This design was run with modified .lib files in place of the original ASAP7 PDK's. Gate delays, capacitances and power were changed (see the excerpt below), so these are not the results of the original ASAP7. The PDK's .lef, .gds and wire RC files are unchanged.

<file path="config.mk">
export PLATFORM = asap7
export DESIGN_NAME = te_window_ctrl
export DESIGN_NICKNAME = d
export VERILOG_FILES = /design/src/rtl/te_pkg.sv /design/src/rtl/te_pos_counter.sv /design/src/rtl/te_window_ctrl.sv
export SDC_FILE = /design/constraint.sdc
export NUM_CORES = 1
export LEC_CHECK = 0
export BC_NLDM_LIB_FILES = /design/modified/asap7sc7p5t_AO_RVT_FF_nldm_211120.lib /design/modified/asap7sc7p5t_INVBUF_RVT_FF_nldm_220122.lib /design/modified/asap7sc7p5t_OA_RVT_FF_nldm_211120.lib /design/modified/asap7sc7p5t_SIMPLE_RVT_FF_nldm_211120.lib /design/modified/asap7sc7p5t_SEQ_RVT_FF_nldm_220123.lib
export BUFFER_PORTS_ARGS = -buffer_cell BUFx4_ASAP7_75t_R
export CAP_MARGIN = 40
export CELL_PAD_IN_SITES_DETAIL_PLACEMENT = 1
export CELL_PAD_IN_SITES_GLOBAL_PLACEMENT = 1
export CORE_UTILIZATION = 44
export CORNER = BC
export CTS_CLUSTER_SIZE = 14
export DETAILED_ROUTE_END_ITERATION = 12
export PLACE_DENSITY = 0.79
export REMOVE_ABC_BUFFERS = 1
export SYNTH_ARGS = -nofsm -noshare
export SYNTH_HDL_FRONTEND = slang
export SYNTH_SLANG_ARGS = --single-unit
</file>
<file path="constraint.sdc">
# times in ps, capacitances in fF
create_clock -name clk -period 230 [get_ports clk]
set_input_delay 11.5 -clock clk [delete_from_list [all_inputs] [get_ports clk]]
set_output_delay 11.5 -clock clk [all_outputs]
set_load 10 [all_outputs]
</file>
<file path="src/rtl/te_pkg.sv">
// Shared types and constants for the transmission-estimation window controller.
package te_pkg;

  typedef enum logic [1:0] {
    ST_IDLE  = 2'd0,
    ST_FILL  = 2'd1,
    ST_RUN   = 2'd2,
    ST_FLUSH = 2'd3
  } te_state_e;

  localparam logic [1:0] MODE_AUTO   = 2'b00;
  localparam logic [1:0] MODE_MEAN   = 2'b01;
  localparam logic [1:0] MODE_CENTER = 2'b10;

  // Weight bit order is {corner, edge, center}.
  localparam logic [2:0] WEIGHTS_MEAN   = 3'b000;
  localparam logic [2:0] WEIGHTS_CENTER = 3'b111;

endpackage

</file>
<file path="src/rtl/te_pos_counter.sv">
// Raster row/column position counter with advance, wrap and first/last flags.
module te_pos_counter
  import te_pkg::*;
#(
  parameter int unsigned COLS = 8,
  parameter int unsigned ROWS = 8,
  localparam int unsigned COL_W = (COLS > 1) ? $clog2(COLS) : 1,
  localparam int unsigned ROW_W = (ROWS > 1) ? $clog2(ROWS) : 1
) (
  input  logic             clk,
  input  logic             rst_n,
  input  logic             i_clear,
  input  logic             i_adv,
  output logic [ROW_W-1:0] o_row,
  output logic [COL_W-1:0] o_col,
  output logic             o_wrap_c,
  output logic             o_first_row_c,
  output logic             o_last_row_c,
  output logic             o_first_col_c,
  output logic             o_last_col_c
);

  logic [ROW_W-1:0] r_row;
  logic [COL_W-1:0] r_col;

  assign o_row         = r_row;
  assign o_col         = r_col;
  assign o_first_row_c = (r_row == '0);
  assign o_last_row_c  = (r_row == ROW_W'(ROWS - 1));
  assign o_first_col_c = (r_col == '0);
  assign o_last_col_c  = (r_col == COL_W'(COLS - 1));
  assign o_wrap_c      = i_adv && o_last_col_c;

  // Column wraps at the row end; row wraps at the frame end.
  always_ff @(posedge clk or negedge rst_n) begin
    if (!rst_n) begin
      r_row <= '0;
      r_col <= '0;
    end else if (i_clear) begin
      r_row <= '0;
      r_col <= '0;
    end else if (i_adv) begin
      if (o_last_col_c) begin
        r_col <= '0;
        r_row <= o_last_row_c ? '0 : r_row + ROW_W'(1);
      end else begin
        r_col <= r_col + COL_W'(1);
      end
    end
  end

endmodule

</file>
<file path="src/rtl/te_window_ctrl.sv">
// Frame sequencer for the 3x3 transmission-estimation window filter.
// Edge-adaptive weighting is built only when TE_WF_EDGE_ADAPT_EN is defined.
module te_window_ctrl
  import te_pkg::*;
#(
  parameter int unsigned IMG_WIDTH  = 512,
  parameter int unsigned IMG_HEIGHT = 512
) (
  input  logic       clk,
  input  logic       rst_n,
  input  logic       i_start,
  input  logic [1:0] i_cfg_mode,
  input  logic       i_in_valid,
  output logic       o_in_ready,
  input  logic       i_edge_flag,
  output logic       o_win_shift,
  output logic       o_pad_top,
  output logic       o_pad_bot,
  output logic       o_pad_left,
  output logic       o_pad_right,
  output logic       o_w_corner,
  output logic       o_w_edge,
  output logic       o_w_center,
  output logic       o_out_valid,
  input  logic       i_out_ready,
  output logic       o_out_last,
  output logic       o_busy,
  output logic       o_frame_done
);

  localparam int unsigned COL_W = (IMG_WIDTH > 1) ? $clog2(IMG_WIDTH) : 1;
  localparam int unsigned ROW_W = (IMG_HEIGHT > 1) ? $clog2(IMG_HEIGHT) : 1;

  te_state_e r_state;
  te_state_e w_state_nxt;

  logic       r_out_valid;
  logic       r_out_last;
  logic [2:0] r_weights;
  logic [1:0] r_mode;
  logic       r_busy;
  logic       r_frame_done;

  logic       w_in_ready;
  logic       w_flush_step;
  logic       w_load;
  logic       w_in_hs;
  logic       w_out_free;
  logic       w_arm;
  logic       w_active;
  logic       w_border;
  logic [2:0] w_weights;
  logic       w_unused_sink;

  logic [ROW_W-1:0] w_in_row;
  logic [COL_W-1:0] w_in_col;
  logic             w_in_wrap, w_in_first_row, w_in_last_row, w_in_first_col, w_in_last_col;
  logic [ROW_W-1:0] w_out_row;
  logic [COL_W-1:0] w_out_col;
  logic             w_out_wrap, w_out_first_row, w_out_last_row, w_out_first_col, w_out_last_col;

  assign w_out_free = !r_out_valid || i_out_ready;
  assign w_arm      = (r_state == ST_IDLE) && i_start;
  assign w_active   = (r_state != ST_IDLE);
  assign w_in_hs    = i_in_valid && w_in_ready;

  te_pos_counter #(.COLS(IMG_WIDTH), .ROWS(IMG_HEIGHT)) u_in_pos (
    .clk           (clk),
    .rst_n         (rst_n),
    .i_clear       (w_arm),
    .i_adv         (w_in_hs),
    .o_row         (w_in_row),
    .o_col         (w_in_col),
    .o_wrap_c      (w_in_wrap),
    .o_first_row_c (w_in_first_row),
    .o_last_row_c  (w_in_last_row),
    .o_first_col_c (w_in_first_col),
    .o_last_col_c  (w_in_last_col)
  );

  te_pos_counter #(.COLS(IMG_WIDTH), .ROWS(IMG_HEIGHT)) u_out_pos (
    .clk           (clk),
    .rst_n         (rst_n),
    .i_clear       (w_arm),
    .i_adv         (w_load),
    .o_row         (w_out_row),
    .o_col         (w_out_col),
    .o_wrap_c      (w_out_wrap),
    .o_first_row_c (w_out_first_row),
    .o_last_row_c  (w_out_last_row),
    .o_first_col_c (w_out_first_col),
    .o_last_col_c  (w_out_last_col)
  );

  always_ff @(posedge clk or negedge rst_n) begin
    if (!rst_n) r_state <= ST_IDLE;
    else        r_state <= w_state_nxt;
  end

  // FILL ends on pixel index IMG_WIDTH (row 1, col 0); the last output step waits for its handshake.
  always_comb begin
    w_state_nxt  = r_state;
    w_in_ready   = 1'b0;
    w_flush_step = 1'b0;
    w_load       = 1'b0;
    case (r_state)
      ST_IDLE: begin
        if (i_start) w_state_nxt = ST_FILL;
      end
      ST_FILL: begin
        w_in_ready = 1'b1;
        if (i_in_valid && (w_in_row == ROW_W'(1)) && w_in_first_col) w_state_nxt = ST_RUN;
      end
      ST_RUN: begin
        w_in_ready = w_out_free;
        w_load     = i_in_valid && w_out_free;
        if (w_load && w_in_last_row && w_in_last_col) w_state_nxt = ST_FLUSH;
      end
      ST_FLUSH: begin
        w_flush_step = w_out_free && !(r_out_valid && r_out_last);
        w_load       = w_flush_step;
        if (r_out_valid && r_out_last && i_out_ready) w_state_nxt = ST_IDLE;
      end
      default: w_state_nxt = ST_IDLE;
    endcase
  end

  assign w_border = w_out_first_row || w_out_last_row || w_out_first_col || w_out_last_col;

  // Border centres always take mean weights regardless of mode.
  always_comb begin
    w_weights = WEIGHTS_MEAN;
    if (!w_border) begin
      case (r_mode)
        MODE_CENTER: w_weights = WEIGHTS_CENTER;
`ifdef TE_WF_EDGE_ADAPT_EN
        MODE_AUTO:   w_weights = i_edge_flag ? WEIGHTS_CENTER : WEIGHTS_MEAN;
`endif
        default:     w_weights = WEIGHTS_MEAN;
      endcase
    end
  end

  always_ff @(posedge clk or negedge rst_n) begin
    if (!rst_n) begin
      r_out_valid  <= 1'b0;
      r_out_last   <= 1'b0;
      r_weights    <= WEIGHTS_MEAN;
      r_mode       <= MODE_AUTO;
      r_busy       <= 1'b0;
      r_frame_done <= 1'b0;
    end else begin
      r_frame_done <= (r_state == ST_FLUSH) && r_out_valid && r_out_last && i_out_ready;
      r_busy       <= (w_state_nxt != ST_IDLE);
      if (w_arm) r_mode <= i_cfg_mode;
      if (w_load) begin
        r_out_valid <= 1'b1;
        r_out_last  <= w_out_last_row && w_out_last_col;
        r_weights   <= w_weights;
      end else if (i_out_ready) begin
        r_out_valid <= 1'b0;
      end
    end
  end

`ifdef TE_WF_EDGE_ADAPT_EN
  assign w_unused_sink = ^{w_in_col, w_in_wrap, w_in_first_row, w_out_row, w_out_col, w_out_wrap};
`else
  assign w_unused_sink = ^{w_in_col, w_in_wrap, w_in_first_row, w_out_row, w_out_col, w_out_wrap,
                           i_edge_flag};
`endif

  assign o_in_ready   = w_in_ready;
  assign o_win_shift  = w_in_hs || w_flush_step;
  assign o_pad_top    = w_active && w_out_first_row;
  assign o_pad_bot    = w_active && w_out_last_row;
  assign o_pad_left   = w_active && w_out_first_col;
  assign o_pad_right  = w_active && w_out_last_col;
  assign o_w_corner   = r_weights[2];
  assign o_w_edge     = r_weights[1];
  assign o_w_center   = r_weights[0];
  assign o_out_valid  = r_out_valid;
  assign o_out_last   = r_out_last;
  assign o_busy       = r_busy;
  assign o_frame_done = r_frame_done;

endmodule

</file>
<file path="asap7_excerpts/config.mk">
# Excerpt of asap7/config.mk
# The design's config.mk overrides what is set with ?=.
export DONT_USE_CELLS          = *x1p*_ASAP7* *xp*_ASAP7*
export DONT_USE_CELLS          += SDF* ICG*
export MIN_ROUTING_LAYER       ?= M2
export MIN_CLK_ROUTING_LAYER   ?= M4
export MAX_ROUTING_LAYER       ?= M7
</file>
<file path="asap7_excerpts/tech.lef">
# Excerpt of asap7/lef/asap7_tech_1x_201209.lef
LAYER M2
  TYPE ROUTING ;
  DIRECTION HORIZONTAL ;
  WIDTH 0.018 ;
  PITCH 0.045 0.036 ;
END M2
LAYER M3
  TYPE ROUTING ;
  DIRECTION VERTICAL ;
  PITCH 0.036 ;
  WIDTH 0.018 ;
END M3
LAYER M4
  TYPE ROUTING ;
  DIRECTION HORIZONTAL ;
  PITCH 0.048 ;
  WIDTH 0.024 ;
END M4
LAYER M5
  TYPE ROUTING ;
  DIRECTION VERTICAL ;
  PITCH 0.048 ;
  WIDTH 0.024 ;
END M5
LAYER M6
  TYPE ROUTING ;
  DIRECTION HORIZONTAL ;
  PITCH 0.064 ;
  WIDTH 0.032 ;
END M6
LAYER M7
  TYPE ROUTING ;
  DIRECTION VERTICAL ;
  PITCH 0.064 ;
  WIDTH 0.032 ;
  TYPE ROUTING ;
  DIRECTION VERTICAL ;
END M7
# Excerpt of asap7/lef/asap7sc7p5t_28_R_1x_220121a.lef
SITE asap7sc7p5t
  CLASS CORE ;
  SIZE 0.054 BY 0.270 ;
END asap7sc7p5t
</file>
<file path="asap7_excerpts/setRC.tcl">
# Excerpt of asap7/setRC.tcl
# kohm/um and fF/um, for estimates until the routed wires are extracted.
set_layer_rc -layer M2 -resistance 4.62311E-02 -capacitance 1.84542E-01
set_layer_rc -layer M3 -resistance 3.63251E-02 -capacitance 1.53955E-01
set_layer_rc -layer M4 -resistance 2.03083E-02 -capacitance 1.89434E-01
set_layer_rc -layer M5 -resistance 1.93005E-02 -capacitance 1.71593E-01
set_layer_rc -layer M6 -resistance 1.18619E-02 -capacitance 1.76146E-01
set_layer_rc -layer M7 -resistance 1.25311E-02 -capacitance 1.47030E-01
set_wire_rc -signal -resistance 3.23151E-02 -capacitance 1.73323E-01
set_wire_rc -clock -resistance 5.13971E-02 -capacitance 1.44549E-01
</file>
<file path="asap7_excerpts/modified/cells.lib">
/* Modified .lib (not the original ASAP7 values) */
/* An excerpt, not the whole library; the values are the modified ones that the flow read. It holds,
   for a selection of cell families, the type with the most total area after synthesis of the first
   run. It also covers part of the worst setup path after layout of the first run. Some of that
   path's arcs have their delay table, with only the index points near the path's slews and loads.
   Further tables are examples, with their first few index points only. All files have the units and
   conditions of the first. Other cells, attributes and tables are omitted. */
/* /design/modified/asap7sc7p5t_AO_RVT_FF_nldm_211120.lib (modified) */
library (asap7sc7p5t_AO_RVT_FF_nldm_211120) {
  delay_model : table_lookup;
  capacitive_load_unit (1,ff);
  leakage_power_unit : "1pW";
  time_unit : "1ps";
  voltage_unit : "1V";
  nom_voltage : 0.77;
  lu_table_template (delay_template_7x7_x1) {
    variable_1 : input_net_transition;
    variable_2 : total_output_net_capacitance;
  }
  cell (AO21x1_ASAP7_75t_R) {
    area : 0.08748;
    leakage_power () {
      value : 77.9143;
    }
    pin (Y) {
      direction : output;
      function : "(A1 * A2) + (B)";
      timing () {
        related_pin : "A1";
        timing_sense : positive_unate;
        timing_type : combinational;
        cell_rise (delay_template_7x7_x1) {
          index_1 ("5, 10");
          index_2 ("0.72, 1.44");
          values ( \
            "12.3055, 14.5756", \
            "13.1817, 15.4555" \
          );
        }
      }
    }
    pin (A1) {
      direction : input;
      capacitance : 0.76881;
      rise_capacitance : 0.76881;
      fall_capacitance : 0.75838;
    }
    pin (A2) {
      direction : input;
      capacitance : 0.786375;
      rise_capacitance : 0.786375;
      fall_capacitance : 0.786161;
    }
    pin (B) {
      direction : input;
      capacitance : 0.786734;
      rise_capacitance : 0.777254;
      fall_capacitance : 0.786734;
    }
  }
}
/* /design/modified/asap7sc7p5t_INVBUF_RVT_FF_nldm_220122.lib (modified) */
library (asap7sc7p5t_INVBUF_RVT_FF_nldm_211120) {
  lu_table_template (delay_template_7x7_x1) {
    variable_1 : input_net_transition;
    variable_2 : total_output_net_capacitance;
  }
  cell (BUFx2_ASAP7_75t_R) {
    area : 0.0729;
    leakage_power () {
      value : 50.4476;
    }
    pin (Y) {
      direction : output;
      function : "A";
      timing () {
        related_pin : "A";
        timing_sense : positive_unate;
        timing_type : combinational;
        cell_rise (delay_template_7x7_x1) {
          index_1 ("5, 10, 20");
          index_2 ("1.44, 2.88, 5.76");
          values ( \
            "9.62475, 11.3593, 14.4352", \
            "10.7812, 12.5114, 15.5891", \
            "12.8308, 14.5502, 17.62" \
          );
        }
      }
    }
    pin (A) {
      direction : input;
      capacitance : 0.761695;
      rise_capacitance : 0.761695;
      fall_capacitance : 0.761252;
    }
  }
  cell (INVx1_ASAP7_75t_R) {
    area : 0.04374;
    leakage_power () {
      value : 27.3976;
    }
    pin (Y) {
      direction : output;
      function : "!A";
      timing () {
        related_pin : "A";
        timing_sense : negative_unate;
        timing_type : combinational;
        cell_rise (delay_template_7x7_x1) {
          index_1 ("5, 10, 20");
          index_2 ("0.72, 1.44");
          values ( \
            "4.47881, 6.18182", \
            "5.75337, 7.632", \
            "7.55712, 10.0525" \
          );
        }
      }
    }
    pin (A) {
      direction : input;
      capacitance : 0.888831;
      rise_capacitance : 0.888781;
      fall_capacitance : 0.888831;
    }
  }
}
/* /design/modified/asap7sc7p5t_OA_RVT_FF_nldm_211120.lib (modified) */
library (asap7sc7p5t_OA_RVT_FF_nldm_211120) {
  lu_table_template (delay_template_7x7_x1) {
    variable_1 : input_net_transition;
    variable_2 : total_output_net_capacitance;
  }
  power_lut_template (power_template_7x7_x1) {
    variable_1 : input_transition_time;
    variable_2 : total_output_net_capacitance;
  }
  cell (OAI21x1_ASAP7_75t_R) {
    area : 0.11664;
    leakage_power () {
      value : 68.6809;
    }
    pin (Y) {
      direction : output;
      function : "(!A1 * !A2) + (!B)";
      timing () {
        related_pin : "A1";
        timing_sense : negative_unate;
        timing_type : combinational;
        cell_rise (delay_template_7x7_x1) {
          index_1 ("5, 10, 20");
          index_2 ("0.72, 1.44, 2.88");
          values ( \
            "8.0053, 10.017, 13.9093", \
            "9.586, 11.5662, 15.4704", \
            "12.224, 14.6732, 18.8554" \
          );
        }
      }
      internal_power () {
        related_pin : "B";
        when : "(!A1 * A2)";
        rise_power (power_template_7x7_x1) {
          index_1 ("5, 10");
          index_2 ("0.72, 1.44, 2.88");
          values ( \
            "0.910112, 0.92771, 0.952186", \
            "0.889028, 0.899647, 0.922085" \
          );
        }
      }
    }
    pin (A1) {
      direction : input;
      capacitance : 1.33835;
      rise_capacitance : 1.33835;
      fall_capacitance : 1.32291;
    }
    pin (A2) {
      direction : input;
      capacitance : 1.16523;
      rise_capacitance : 1.16382;
      fall_capacitance : 1.16523;
    }
    pin (B) {
      direction : input;
      capacitance : 1.4892;
      rise_capacitance : 1.48853;
      fall_capacitance : 1.4892;
    }
  }
}
/* /design/modified/asap7sc7p5t_SIMPLE_RVT_FF_nldm_211120.lib (modified) */
library (asap7sc7p5t_SIMPLE_RVT_FF_nldm_250407) {
  lu_table_template (delay_template_7x7) {
    variable_1 : input_net_transition;
    variable_2 : total_output_net_capacitance;
  }
  power_lut_template (power_template_7x7) {
    variable_1 : input_transition_time;
    variable_2 : total_output_net_capacitance;
  }
  cell (AND2x4_ASAP7_75t_R) {
    area : 0.1458;
    pin (Y) {
      direction : output;
      function : "(A * B)";
      timing () {
        related_pin : "B";
        timing_sense : positive_unate;
        timing_type : combinational;
        cell_rise (delay_template_7x7) {
          index_1 ("10, 20");
          index_2 ("2.88, 5.76");
          values ( \
            "18.4525, 21.4181", \
            "21.5206, 24.5036" \
          );
        }
      }
    }
    pin (A) {
      direction : input;
      capacitance : 1.47806;
      rise_capacitance : 1.47806;
      fall_capacitance : 1.44844;
    }
    pin (B) {
      direction : input;
      capacitance : 1.42436;
      rise_capacitance : 1.42183;
      fall_capacitance : 1.42436;
    }
  }
  cell (AND3x1_ASAP7_75t_R) {
    area : 0.08748;
    cell_leakage_power : 66.4168;
    leakage_power () {
      value : 66.4168;
    }
    pin (Y) {
      direction : output;
      function : "(A * B * C)";
      internal_power () {
        related_pin : "C";
        rise_power (power_template_7x7) {
          index_1 ("5, 10");
          index_2 ("0.72, 1.44, 2.88");
          values ( \
            "0.554051, 0.569097, 0.587254", \
            "0.537714, 0.552598, 0.570811" \
          );
        }
      }
    }
    pin (A) {
      direction : input;
      capacitance : 0.855852;
      rise_capacitance : 0.854673;
      fall_capacitance : 0.855852;
    }
    pin (B) {
      direction : input;
      capacitance : 0.802306;
      rise_capacitance : 0.802306;
      fall_capacitance : 0.787672;
    }
    pin (C) {
      direction : input;
      capacitance : 0.845496;
      rise_capacitance : 0.845496;
      fall_capacitance : 0.829856;
    }
  }
  cell (MAJx2_ASAP7_75t_R) {
    area : 0.13122;
    cell_leakage_power : 76.7821;
    leakage_power () {
      value : 76.7821;
    }
    pin (Y) {
      direction : output;
      function : "(A * B) + (A * C) + (B * C)";
      timing () {
        related_pin : "A";
        timing_sense : positive_unate;
        timing_type : combinational;
        cell_rise (delay_template_7x7) {
          index_1 ("5, 10, 20");
          index_2 ("1.44, 2.88, 5.76");
          values ( \
            "12.057, 13.9224, 17.1135", \
            "13.1049, 14.9674, 18.1507", \
            "15.1777, 17.0347, 20.2106" \
          );
        }
      }
    }
    pin (A) {
      direction : input;
      capacitance : 0.646887;
      rise_capacitance : 0.646887;
      fall_capacitance : 0.646587;
    }
    pin (B) {
      direction : input;
      capacitance : 1.22569;
      rise_capacitance : 1.21486;
      fall_capacitance : 1.22569;
    }
    pin (C) {
      direction : input;
      capacitance : 1.05552;
      rise_capacitance : 1.05302;
      fall_capacitance : 1.05552;
    }
  }
  cell (NAND2x1_ASAP7_75t_R) {
    area : 0.08748;
    cell_leakage_power : 59.8787;
    leakage_power () {
      value : 59.8787;
    }
    pin (Y) {
      direction : output;
      function : "(!A) + (!B)";
      timing () {
        related_pin : "A";
        timing_sense : negative_unate;
        timing_type : combinational;
        cell_rise (delay_template_7x7) {
          index_1 ("5, 10, 20");
          index_2 ("0.72, 1.44, 2.88");
          values ( \
            "5.73866, 7.22033, 10.1005", \
            "6.95155, 8.44207, 11.3418", \
            "9.09778, 10.8713, 13.8854" \
          );
        }
      }
    }
    pin (A) {
      direction : input;
      capacitance : 1.29478;
      rise_capacitance : 1.29478;
      fall_capacitance : 1.25437;
    }
    pin (B) {
      direction : input;
      capacitance : 1.29666;
      rise_capacitance : 1.29473;
      fall_capacitance : 1.29666;
    }
  }
  cell (NOR2x1_ASAP7_75t_R) {
    area : 0.08748;
    cell_leakage_power : 31.1936;
    leakage_power () {
      value : 31.1936;
    }
    pin (Y) {
      direction : output;
      function : "(!A * !B)";
      timing () {
        related_pin : "A";
        timing_sense : negative_unate;
        timing_type : combinational;
        cell_rise (delay_template_7x7) {
          index_1 ("5, 10, 20");
          index_2 ("0.72, 1.44, 2.88");
          values ( \
            "5.4229, 6.93272, 9.88574", \
            "6.39697, 7.95498, 10.9228", \
            "7.65188, 9.50947, 12.8072" \
          );
        }
      }
    }
    pin (A) {
      direction : input;
      capacitance : 1.01318;
      rise_capacitance : 0.979058;
      fall_capacitance : 1.01318;
    }
    pin (B) {
      direction : input;
      capacitance : 1.0269;
      rise_capacitance : 1.0269;
      fall_capacitance : 1.02507;
    }
  }
  cell (OR3x1_ASAP7_75t_R) {
    area : 0.08748;
    cell_leakage_power : 75.719;
    leakage_power () {
      value : 75.719;
    }
    pin (Y) {
      direction : output;
      function : "(A) + (B) + (C)";
    }
    pin (A) {
      direction : input;
      capacitance : 0.869414;
      rise_capacitance : 0.869414;
      fall_capacitance : 0.867781;
    }
    pin (B) {
      direction : input;
      capacitance : 0.815539;
      rise_capacitance : 0.799942;
      fall_capacitance : 0.815539;
    }
    pin (C) {
      direction : input;
      capacitance : 0.859536;
      rise_capacitance : 0.842107;
      fall_capacitance : 0.859536;
    }
  }
  cell (OR4x1_ASAP7_75t_R) {
    area : 0.10206;
    pin (Y) {
      direction : output;
      function : "(A) + (B) + (C) + (D)";
      timing () {
        related_pin : "C";
        timing_sense : positive_unate;
        timing_type : combinational;
        cell_fall (delay_template_7x7) {
          index_1 ("10, 20, 40");
          index_2 ("2.88, 5.76, 11.52");
          values ( \
            "30.1349, 37.2649, 49.9741", \
            "31.7222, 38.8547, 51.5635", \
            "34.5505, 41.7588, 54.4972" \
          );
        }
      }
    }
    pin (A) {
      direction : input;
      capacitance : 0.873717;
      rise_capacitance : 0.873717;
      fall_capacitance : 0.871655;
    }
    pin (B) {
      direction : input;
      capacitance : 0.816148;
      rise_capacitance : 0.800852;
      fall_capacitance : 0.816148;
    }
    pin (C) {
      direction : input;
      capacitance : 0.814404;
      rise_capacitance : 0.797556;
      fall_capacitance : 0.814404;
    }
    pin (D) {
      direction : input;
      capacitance : 0.838489;
      rise_capacitance : 0.820171;
      fall_capacitance : 0.838489;
    }
  }
  cell (OR4x2_ASAP7_75t_R) {
    area : 0.11664;
    pin (Y) {
      direction : output;
      function : "(A) + (B) + (C) + (D)";
      timing () {
        related_pin : "C";
        timing_sense : positive_unate;
        timing_type : combinational;
        cell_fall (delay_template_7x7) {
          index_1 ("20, 40");
          index_2 ("2.88, 5.76, 11.52");
          values ( \
            "33.342, 38.0625, 45.7961", \
            "36.3873, 41.1154, 48.8462" \
          );
        }
      }
    }
    pin (A) {
      direction : input;
      capacitance : 0.873747;
      rise_capacitance : 0.873747;
      fall_capacitance : 0.872221;
    }
    pin (B) {
      direction : input;
      capacitance : 0.81658;
      rise_capacitance : 0.801023;
      fall_capacitance : 0.81658;
    }
    pin (C) {
      direction : input;
      capacitance : 0.813538;
      rise_capacitance : 0.797318;
      fall_capacitance : 0.813538;
    }
    pin (D) {
      direction : input;
      capacitance : 0.837521;
      rise_capacitance : 0.819297;
      fall_capacitance : 0.837521;
    }
  }
  cell (TIEHIx1_ASAP7_75t_R) {
    area : 0.04374;
    cell_leakage_power : 0.588095;
    leakage_power () {
      value : 0.588095;
    }
    pin (H) {
      direction : output;
      function : "1";
    }
  }
  cell (XOR2x2_ASAP7_75t_R) {
    area : 0.16038;
    cell_leakage_power : 149.834;
    leakage_power () {
      value : 149.834;
    }
    pin (Y) {
      direction : output;
      function : "(A * !B) + (!A * B)";
      timing () {
        related_pin : "B";
        timing_sense : non_unate;
        timing_type : combinational;
        cell_rise (delay_template_7x7) {
          index_1 ("5, 10, 20");
          index_2 ("1.44, 2.88");
          values ( \
            "27.5573, 30.5944", \
            "29.4548, 32.5006", \
            "32.8887, 35.9318" \
          );
        }
      }
    }
    pin (A) {
      direction : input;
      capacitance : 1.33441;
      rise_capacitance : 1.23108;
      fall_capacitance : 1.33441;
    }
    pin (B) {
      direction : input;
      capacitance : 1.44953;
      rise_capacitance : 1.44953;
      fall_capacitance : 1.44077;
    }
  }
}
/* /design/modified/asap7sc7p5t_SEQ_RVT_FF_nldm_220123.lib (modified) */
library (asap7sc7p5t_SEQ_RVT_FF_nldm_220123) {
  lu_table_template (delay_template_7x7) {
    variable_1 : input_net_transition;
    variable_2 : total_output_net_capacitance;
  }
  power_lut_template (passive_power_template_7x1) {
    variable_1 : input_transition_time;
  }
  cell (DFFASRHQNx1_ASAP7_75t_R) {
    area : 0.37908;
    leakage_power () {
      value : 217.365;
    }
    pin (QN) {
      direction : output;
      function : "IQN";
      timing () {
        related_pin : "CLK";
        timing_sense : non_unate;
        timing_type : rising_edge;
        cell_fall (delay_template_7x7) {
          index_1 ("20, 40");
          index_2 ("0.72, 1.44, 2.88");
          values ( \
            "47.8025, 52.3855, 59.7859", \
            "52.6581, 57.2372, 64.6269" \
          );
        }
      }
    }
    pin (CLK) {
      direction : input;
      capacitance : 0.52831;
      rise_capacitance : 0.52831;
      fall_capacitance : 0.528106;
      internal_power () {
        when : "(!D * !RESETN * !SETN * !QN)";
        rise_power (passive_power_template_7x1) {
          index_1 ("5, 10, 20");
          values ( \
            "0.42147, 0.415372, 0.409465" \
          );
        }
      }
    }
    pin (D) {
      direction : input;
      capacitance : 0.6546;
      rise_capacitance : 0.6546;
      fall_capacitance : 0.651537;
    }
    pin (RESETN) {
      direction : input;
      capacitance : 0.843054;
      rise_capacitance : 0.843054;
      fall_capacitance : 0.840318;
    }
    pin (SETN) {
      direction : input;
      capacitance : 1.22268;
      rise_capacitance : 1.22022;
      fall_capacitance : 1.22268;
    }
    ff (IQN,IQNN) {
      clear : "!SETN";
      clocked_on : "CLK";
      next_state : "!D";
      preset : "!RESETN";
    }
  }
}
</file>
The following results are with the modified .lib, not the original.
# Cells and area after synthesis of the first run, for the excerpt's cell types

Cells by type:

| cell                          | number | total area (um2) |
|---|---|---|
| DFFASRHQNx1                   | 45     | 17.059 |
| AND3x1                        | 19     | 1.662 |
| OAI21x1                       | 12     | 1.400 |
| NOR2x1                        | 13     | 1.137 |
| INVx1                         | 25     | 1.094 |
| OR3x1                         | 12     | 1.050 |
| NAND2x1                       | 11     | 0.962 |
| AO21x1                        | 10     | 0.875 |
| OR4x1                         | 8      | 0.816 |
| XOR2x2                        | 5      | 0.802 |
| OR4x2                         | 5      | 0.583 |
| AND2x4                        | 3      | 0.437 |
| BUFx2                         | 6      | 0.437 |
| MAJx2                         | 1      | 0.131 |
| TIEHIx1                       | 1      | 0.044 |
| types not in the excerpt (23) | 77     | 8.938 |
| all cells                     | 253    | 37.427 |

# Cell delays on the worst setup path of the routed design of the first run

Extracted parasitics: loads include the wires, and delays are computed at the effective capacitance, not at the whole load.

Kind: reg2reg
Clock arrival at the launching flip-flop: 32.7 ps

Arcs:

| cell        | arc     | transitions | wire delay to the input (ps) | input transition (ps) | load capacitance (fF) | arc delay (ps) | arrival at the output (ps) |
|---|---|---|---|---|---|---|---|
| DFFASRHQNx1 | CLK->QN | rise->fall  | 0.0                          | 25.3                  | 1.95                  | 56.2           | 88.9 |
| OR4x2       | C->Y    | fall->fall  | 0.2                          | 26.2                  | 4.24                  | 36.2           | 125.3 |
| OR4x1       | C->Y    | fall->fall  | 0.7                          | 18.6                  | 3.02                  | 31.7           | 157.7 |
| OR5x1       | E->Y    | fall->fall  | 0.3                          | 20.4                  | 2.42                  | 36.4           | 194.5 |
| XOR2x2      | B->Y    | fall->rise  | 0.2                          | 19.2                  | 1.46                  | 32.6           | 227.3 |
| AND2x4      | B->Y    | rise->rise  | 0.1                          | 10.9                  | 0.69                  | 16.5           | 243.8 |

Arrival: 243.9 ps
Required time: 247.0 ps
Setup slack: 3.1 ps

The following results are with the modified .lib, not the original.
==> impl_metrics.env, run 1 <==
export IMPL_grt_pass1_vias=2796
export IMPL_first_iter_violations=78
export IMPL_grt_max_degree=46
export IMPL_leakage_nw=23.7
export IMPL_ctsResizeCount=0
export IMPL_hold_ws_ps=-2.13
export IMPL_p_seq_share_pct=37.8
export IMPL_end_kind="flop"
export IMPL_violations="negative hold slack"
export IMPL_tritoncts="done"
export IMPL_post_synth_top_count_cell="DFFASRHQNx1"
export IMPL_fin_crit_ps=227
export IMPL_yosysWarningCount=1
export IMPL_synth_seq_area_share_pct=45.6
export IMPL_start_util_pct=45.8
export IMPL_coreArea_um2=81.8
export IMPL_p_sw_mw=0.307
export IMPL_netSwitchingFraction_pct=30.2
export IMPL_dieWidth_um=11.2
export IMPL_syn_area_um2=37.4
export IMPL_wl_m2_um=300
export IMPL_drc_errors=0
export IMPL_drive_above_1_share_pct=36.3
export IMPL_place_congestion=0.560
export IMPL_postSynthAreaPerCell_um2=0.148
export IMPL_place_hpwl_um=590
export IMPL_fmaxAchievable_mhz=4410
export IMPL_routed_via_count=2804
export IMPL_synth_cells=253
export IMPL_drtAntennaViolNets=0
export IMPL_viasPerCell=6.57
export IMPL_dr_pass1_iters=3
export IMPL_nets=368
export IMPL_path_class="flop to flop"
export IMPL_synth_flop_cell="DFFASRHQNx1"
export IMPL_wl_m4_um=41
export IMPL_finalMaxSlewViolations=0
export IMPL_grt_overflow=0
export IMPL_hold_path_class="input pin to async pin"
export IMPL_io_pins=21
export IMPL_stdcell_count=427
export IMPL_track_usage_pct=7.96
export IMPL_status="finished with violations"
export IMPL_ys_seq_elements=45
export IMPL_clk_latency_ps=33
export IMPL_internal_power_mw=0.711
export IMPL_min_period_over_period_pct=98.6
export IMPL_worst_setup_path_start_kind="flop"
export IMPL_clk_pin_slew_ps=25
export IMPL_async_flop_share_pct=100
export IMPL_grt_pass1_wl_um=1290
export IMPL_synth_common_cells="DFFASRHQNx1, INVx1, AND3x1"
export IMPL_max_cap_violations=0
export IMPL_crit_fanout=4
export IMPL_wl_per_cell_um=1.79
export IMPL_synth_cell_types=38
export IMPL_clockPowerShare_pct=21.9
export IMPL_fp_dieH_um=11.2
export IMPL_cts_buffers_inserted=5
export IMPL_final_util_pct=57.8
export IMPL_skew_ps=4.25
export IMPL_n_antenna_cell=0
export IMPL_crit_required_ps=247
export IMPL_cts_num_sinks=45
export IMPL_yosysTopAreaCell="DFFASRHQNx1"
export IMPL_clockBufferDepth=2
export IMPL_timing_slew_headroom_pct=56.4
export IMPL_placementRows=33
export IMPL_area_growth_pct=26.4
export IMPL_vdd_ir_drop_max_mv=4.82
export IMPL_route_m3_wl_um=406
export IMPL_p_per_area_nw_per_um2=21500
export IMPL_p_comb_share_pct=40.3
export IMPL_setup_viol=0
export IMPL_htree_levels=2
export IMPL_portBuffers=19
export IMPL_totalWireLength_um=765
export IMPL_cp_arrival_ps=244
export IMPL_dp_cells=412
export IMPL_hold_viol=5
export IMPL_synth_top_area_share_pct=45.6
export IMPL_root_buffer="BUFx2"
export IMPL_dieArea_um2=126
export IMPL_synthTopCellsByArea="DFFASRHQNx1, AND3x1, OAI21x1"
export IMPL_worst_slew_pin_slew_ps=139
-- power by group through the flow --
stage               Sequential, mW  Clock (mW)  Combinational (mW)
floorplan                    0.421           0               0.251
global placement             0.393           0               0.404
detailed placement           0.394           0               0.408
CTS                          0.385       0.223               0.412
global route                 0.388       0.231               0.423
finish                       0.385       0.222               0.411
-- final cells by class --
cell class              count  area, µm²
tie cells                  45       1.97
inverters                  25       1.09
fillers                   582       34.5
well taps                  66       1.92
clock buffers               7      0.714
flip-flops and latches     45       17.1
multi-input cells         173       18.5
clock inverters             1     0.0729
repair buffers             65       5.93
-- path summary, 6_finish.rpt --
path,startpoint,endpoint,slack [ps],cells after the start
setup / recovery,u_out_pos.o_col[5],u_out_pos.o_row[7],3,5
hold / removal,rst_n,u_out_pos.o_col[2],-2,3
setup reg to reg,u_out_pos.o_col[5],u_out_pos.o_row[7],3,5
hold reg to reg,u_in_pos.o_row[6],u_in_pos.o_row[6],51,1
max in group asynchronous,rst_n,u_in_pos.o_row[7],187,3
min in group clk,i_start,o_busy,2,4
-- placed cells by master, fill, tap and decap left out, types with 8 or more instances in the layout --
cell and instances:
BUFx2 11, INVx1 25, DFFASRHQNx1 45, OAI21x1 12, OR5x1 8, OR4x1 8, AO21x1 10, BUFx4 19
NAND2x1 11, NOR2x1 13, OR3x1 12, BUFx3 39, AND2x2 14, TIEHIx1 45, AND3x1 19
-- kinds of logic (layout without fill, tap and decap cells) --
kind of cell,count (synthesis),after routing,synth area share [%]
adders and majority gates,1,1,0.351
DFF,45,45,45.6
and+or+nand+nor,116,116,30.1
other,1,45,0.117
AOI/OAI and AO/OA,47,47,15.2
xor gates and xnor gates,9,9,3.86
buffers and inverters,34,98,4.79
-- metrics by stage --
step                TNS [ps]  total power [mW]  instance area, µm²  setup WS, ps  hold slack [ps]
global route         -0.0895              1.04                47.3       -0.0895            0.174
detailed placement         0             0.802                46.0          9.47             16.0
global placement           0             0.797                46.0          11.9             16.3
floorplan               -389             0.672                38.7         -38.4            -8.28
finish                     0              1.02                47.3          3.15            -2.13
CTS                        0              1.02                47.2          2.75            0.767
-- worst max-delay path: stages, from the launching register on --
cell and delay [ps]:
DFFASRHQNx1 56, OR4x2 36, OR4x1 32, OR5x1 36, XOR2x2 33, AND2x4 16
-- state kept, by name (all words and copies together) (netlist names), 2 cells and up --
| name | cells |
|---|---|
| r_state | 2 |
| u_in_pos.o_row | 9 |
| u_out_pos.o_row | 9 |
| u_in_pos.o_col | 9 |
| u_out_pos.o_col | 9 |
| r_mode | 2 |
-- routing by layer --
layer  global-route usage (%)  vias to the layer above  part of all wire (%)
M5                       2.04                        0                   2.1
M3                       17.1                      116                    53
M6                          0                        0                     0
M7                          0                        -                     0
M4                       1.36                       19                   5.4
M2                       18.0                     1605                    39
M1                          -                     1064                     -
-- repair_timing --
action | CTS | global route
hold endpoints to repair | 49 | 0
setup buffers | 0 | 1
hold buffers | 6 | 0
setup endpoints to repair | 0 | 1
Note: power is estimated with default switching activity, not from simulation.
==> inputs of run 2 (changes only) <==
- CTS_BUF_LIST: default -> BUFx16f_ASAP7_75t_R
The following results are with the modified .lib, not the original.
==> impl_metrics.env, run 2 (synthesis results as in run 1) <==
export IMPL_status="completed"
export IMPL_vdd_ir_drop_max_mv=8.16
export IMPL_clockBufferDepth=2
export IMPL_placementRows=33
export IMPL_dieWidth_um=11.2
export IMPL_track_usage_pct=8.15
export IMPL_io_pins=21
export IMPL_n_antenna_cell=0
export IMPL_finalMaxSlewViolations=0
export IMPL_dr_pass1_iters=4
export IMPL_dieArea_um2=126
export IMPL_grt_max_degree=33
export IMPL_root_buffer="BUFx16f"
export IMPL_multiInputGateArea_um2=18.5
export IMPL_crit_fanout=4
export IMPL_cp_arrival_ps=234
export IMPL_grt_pass1_wl_um=1310
export IMPL_fp_dieH_um=11.2
export IMPL_clk_pin_slew_ps=8
export IMPL_cp_slowest_cell="DFFASRHQNx1"
export IMPL_stdcell_count=424
export IMPL_hold_viol=0
export IMPL_area_growth_pct=28.4
export IMPL_totalWireLength_um=781
export IMPL_grt_pass1_vias=2792
export IMPL_path_class="flop to flop"
export IMPL_mostFrequentLayoutCells="DFFASRHQNx1, TIEHIx1, BUFx3, INVx1"
export IMPL_place_hpwl_um=590
export IMPL_cts_buffers_inserted=5
export IMPL_dp_cells=412
export IMPL_drc_errors=0
export IMPL_worst_setup_path_start_kind="flop"
export IMPL_clk_latency_ps=26
export IMPL_grt_overflow=0
export IMPL_rsz0062_at_grt="false"
export IMPL_drtAntennaViolNets=0
export IMPL_place_congestion=0.560
export IMPL_hold_path_class="input pin to flop"
export IMPL_start_util_pct=45.8
export IMPL_htree_levels=2
export IMPL_ff_latch_area_um2=17.1
export IMPL_tritoncts="done"
export IMPL_routed_via_count=2847
export IMPL_fin_crit_ps=226
export IMPL_max_cap_violations=0
export IMPL_max_stage_delay_ps=52
export IMPL_min_period_over_period_pct=98.1
export IMPL_finalPower_mw=1.25
export IMPL_timing_slew_headroom_pct=78.9
export IMPL_leakage_nw=24.2
export IMPL_p_per_area_nw_per_um2=26100
export IMPL_setup_viol=0
export IMPL_crit_required_ps=238
export IMPL_viasPerCell=6.71
export IMPL_drive_above_1_share_pct=35.5
export IMPL_wl_per_cell_um=1.84
export IMPL_worst_slew_pin_slew_ps=67.5
export IMPL_ctsResizeCount=0
export IMPL_cts_num_sinks=45
export IMPL_first_iter_violations=67
export IMPL_end_kind="flop"
export IMPL_fillers=567
export IMPL_coreArea_um2=81.8
export IMPL_portBuffers=19
export IMPL_skew_ps=2.65
export IMPL_nets=365
export IMPL_cp_cell_sequence="OR4x2 -> OR4x1 -> OR5x1 -> XOR2x2 -> AND2x4"
export IMPL_fmaxAchievable_mhz=4430
==> run 2: changes by cell type in the layout (fill, tap and decap cells not counted) <==
cell | before | now
INVx1 | 25 | 26
INVx2 | 0 | 1
BUFx2 | 11 | 4
BUFx5 | 1 | 0
BUFx12 | 1 | 0
BUFx3 | 39 | 38
BUFx16f | 0 | 5
==> run 2: routing by layer <==
metal	routed length, µm	vias to the layer above	GRT usage, %	part of all wire (%)
M7	0	-	0	0
M6	0	0	0	0
M5	14	0	1.94	1.8
M4	44	20	1.65	5.6
M3	416	120	17.3	53
M2	306	1649	18.6	39
M1	-	1058	-	-
==> run 2: stage by stage <==
stage / cell area (µm²) / setup TNS [ps] / hold slack (ps) / utilization [%] / worst slack [ps]
6_report: 48.1 / 0 / 3.34 / 58.8 / 4.41
5_1_grt: 48.1 / 0 / 3.47 / 58.8 / 1.20
2_1_floorplan: 38.7 / -389 / -8.28 / - / -38.4
3_3_place_gp: 46.0 / 0 / 16.3 / 56.2 / 11.9
3_5_place_dp: 46.0 / 0 / 16.0 / 56.2 / 9.47
4_1_cts: 48.1 / 0 / 3.28 / 58.8 / 5.35
==> run 2: worst max-delay path: cells and delay by family (launching register included) <==
family,cells,cell delay [ps]
AND/OR/NAND/NOR,4,121
flip-flops,1,52
XOR/XNOR,1,33
==> run 2: final timing paths <==
| check | slack, ps | endpoint | depth (start not counted) | start |
|---|---|---|---|---|
| max in group asynchronous | 185 | r_state[0] | 4 | rst_n |
| max | 4 | u_out_pos.o_row[7] | 5 | u_out_pos.o_col[6] |
| min in group asynchronous | 6 | u_in_pos.o_row[4] | 3 | rst_n |
| min | 3 | o_busy | 3 | i_start |
| min reg2reg | 52 | u_in_pos.o_row[6] | 1 | u_in_pos.o_row[6] |
| max reg2reg | 4 | u_out_pos.o_row[7] | 5 | u_out_pos.o_col[6] |
==> run 2: what timing repair did <==
action / CTS / global route
setup buffers: 0 / 0
hold buffers: 4 / 0
hold endpoints to repair: 46 / 0
==> run 2: power by group <==
part | internal, mW | switching [mW] | total [mW]
combinational | 0.248 | 0.161 | 0.410
sequential | 0.349 | 0.0405 | 0.390
clock | 0.320 | 0.133 | 0.453
total | 0.918 | 0.334 | 1.25
==> run 2: cell type report <==
type                       instances  share of cell area, %
clock inverter                     3                  0.364
clock buffer                       5                   3.34
multi-input combinational        173                   38.6
inverter                          25                   2.28
sequential                        45                   35.5
tap                               66                   4.00
timing repair buffer              62                   11.9
tie                               45                   4.10
==> inputs of run 3 (changes only) <==
- ABC_AREA: default -> 1
- CORE_UTILIZATION: 44 -> 45
- GPL_TIMING_DRIVEN: default -> 0
- PLACE_DENSITY: 0.79 -> 0.81
The following results are with the modified .lib, not the original.
==> impl_metrics.env, run 3 <==
export IMPL_status="completed"
export IMPL_skew_ps=2.37
export IMPL_syn_area_um2=46.3
export IMPL_final_common_cell="NAND2x1"
export IMPL_fmaxAchievable_mhz=4550
export IMPL_fp_dieH_um=12.1
export IMPL_end_kind="output pin"
export IMPL_htree_levels=2
export IMPL_synth_seq_area_share_pct=36.8
export IMPL_synthTopCellsByArea="DFFASRHQNx1, NAND2x1, NOR2x1"
export IMPL_wl_m4_um=41
export IMPL_path_class="flop to output pin"
export IMPL_wl_m2_um=339
export IMPL_clk_pin_slew_ps=8
export IMPL_startpoint="u_out_pos.o_row[2]"
export IMPL_synth_cell_types=28
export IMPL_totalWireLength_um=817
export IMPL_stdcell_count=493
export IMPL_nets=426
export IMPL_grt_pass1_wl_um=1390
export IMPL_dp_cells=473
export IMPL_drive_above_1_share_pct=19.3
export IMPL_cts_num_sinks=45
export IMPL_worst_slew_pin_slew_ps=100
export IMPL_io_pins=21
export IMPL_clk_latency_ps=26
export IMPL_place_hpwl_um=586
export IMPL_postSynthAreaPerCell_um2=0.134
export IMPL_dr_pass1_iters=3
export IMPL_vdd_ir_drop_max_mv=11.7
export IMPL_cp_arrival_ps=208
export IMPL_worst_setup_path_start_kind="flop"
export IMPL_grt_overflow=0
export IMPL_mostFrequentLayoutCells="NAND2x1, NOR2x1, INVx1, DFFASRHQNx1, TIEHIx1"
export IMPL_rr_worst_depth=9
export IMPL_max_cap_violations=0
export IMPL_cts_buffers_inserted=5
export IMPL_yosysWarningCount=1
export IMPL_fillers=734
export IMPL_viasPerCell=5.98
export IMPL_synth_top_area_share_pct=36.8
export IMPL_yosysTopAreaCell="DFFASRHQNx1"
export IMPL_hold_path_class="input pin to async pin"
export IMPL_synth_cells=345
export IMPL_dieArea_um2=148
export IMPL_critPathCapture="o_pad_bot"
export IMPL_async_flop_share_pct=100
export IMPL_synth_flop_cell="DFFASRHQNx1"
export IMPL_dieWidth_um=12.1
export IMPL_portBuffers=19
export IMPL_ys_seq_elements=45
export IMPL_drtAntennaViolNets=0
export IMPL_synth_common_cells="NAND2x1, NOR2x1, INVx1"
export IMPL_start_util_pct=45.9
export IMPL_hold_viol=0
export IMPL_n_antenna_cell=0
export IMPL_rsz0062_at_grt="false"
export IMPL_setup_viol=0
export IMPL_timing_slew_headroom_pct=68.7
export IMPL_routed_via_count=2946
export IMPL_route_m3_wl_um=419
export IMPL_first_iter_violations=61
export IMPL_area_growth_pct=17.9
export IMPL_wl_per_cell_um=1.66
export IMPL_place_congestion=0.491
export IMPL_fin_crit_ps=220
export IMPL_clockBufferDepth=2
export IMPL_placementRows=37
export IMPL_finalMaxSlewViolations=0
export IMPL_r2r_start="o_out_valid"
export IMPL_p_per_area_nw_per_um2=26500
export IMPL_drc_errors=0
export IMPL_crit_fanout=4
export IMPL_r2r_end="u_in_pos.o_row[7]"
export IMPL_tns_ps=0
export IMPL_root_buffer="BUFx16f"
export IMPL_tritoncts="done"
export IMPL_min_period_over_period_pct=95.5
export IMPL_leakage_nw=24.6
export IMPL_coreArea_um2=101
export IMPL_grt_max_degree=43
export IMPL_crit_required_ps=219
export IMPL_track_usage_pct=7.17
export IMPL_rrSetupSlack_ps=14
export IMPL_grt_pass1_vias=2982
-- run 3: cell count changes after synthesis, moves of 9 or more --
cell     delta
NAND2x1    +47
NOR2x1     +45
NAND3x1    +28
INVx1      +26
AND3x1     -12
OR3x1      -12
AND2x2     -11
NOR2x2      +9
-- run 3: critical path, cell delays in order, from the launching register on --
cell	delay, ps
DFFASRHQNx1	51
INVx1	15
NAND2x1	13
NOR2x1	13
NAND2x1	15
NOR2x2	11
INVx1	9
NOR2x1	12
NAND2x2	12
NOR2x1	7
BUFx4	19
-- run 3: metal layers --
| metal | vias up | part of all wire [%] | global-route usage (%) |
|---|---|---|---|
| M7 | - | 0 | 0 |
| M6 | 0 | 0 | 0 |
| M5 | 0 | 2.1 | 1.72 |
| M4 | 16 | 5.0 | 1.56 |
| M3 | 84 | 51 | 15.1 |
| M2 | 1684 | 41 | 16.5 |
| M1 | 1162 | - | - |
-- run 3: how the worst min path moves through the flow --
stage / endpoint / slack, ps / from
3_3_place_gp: u_out_pos.o_col[5] / 17 / rst_n
2_1_floorplan: o_busy / -8 / rst_n
5_1_grt: o_frame_done / 5 / i_out_ready
3_5_place_dp: u_out_pos.o_col[4] / 17 / rst_n
4_1_cts: r_mode[0] / 0.02 / i_cfg_mode[0]
6_report: u_out_pos.o_col[6] / 0.5 / rst_n
-- run 3: through the flow --
stage	setup WS (ps)	utilization, %	hold slack [ps]	instance area (µm²)	total power, mW
after floorplan	-52.3	-	-8.28	47.1	0.848
after global placement	-80.3	50.7	16.7	51.2	0.962
after detailed placement	-48.6	51.2	16.7	51.6	0.978
after CTS	5.92	53.8	0.0219	54.3	1.46
after global routing	2.28	54.1	4.51	54.6	1.49
final	10.4	54.1	0.468	54.6	1.45
-- run 3: final cells by class --
type / instances / area [µm²] / area share [%]
multi-input combinational: 233 / 25.7 / 47.0
sequential: 45 / 17.1 / 31.2
timing repair buffer: 33 / 3.44 / 6.30
inverter: 55 / 2.55 / 4.67
tap: 74 / 2.16 / 3.95
tie: 45 / 1.97 / 3.60
clock buffer: 5 / 1.60 / 2.94
clock inverter: 3 / 0.146 / 0.267
-- run 3: repair_timing --
item / CTS / global route
pin swaps: 0 / 1
resized for setup: 3 / 1
hold buffers: 4 / 1
hold endpoints to repair: 46 / 1
setup endpoints to repair: 31 / 1
setup buffers: 5 / 2
-- run 3: where the power goes --
group | internal (mW) | switching (mW) | leakage (nW)
clock network | 0.318 | 0.132 | 1.00
logic | 0.282 | 0.321 | 18.3
registers | 0.332 | 0.0634 | 5.30
total | 0.932 | 0.517 | 24.6
-- run 3: cells by family after synthesis --
logic type             count (synthesis)  synth area share [%]
AND/OR/NAND/NOR                      183                  42.3
buffers and inverters                 66                  7.99
flip-flops                            45                  36.8
AO/OA/AOI/OAI                         39                  8.97
XOR/XNOR                              11                  3.81
other                                  1                0.0944
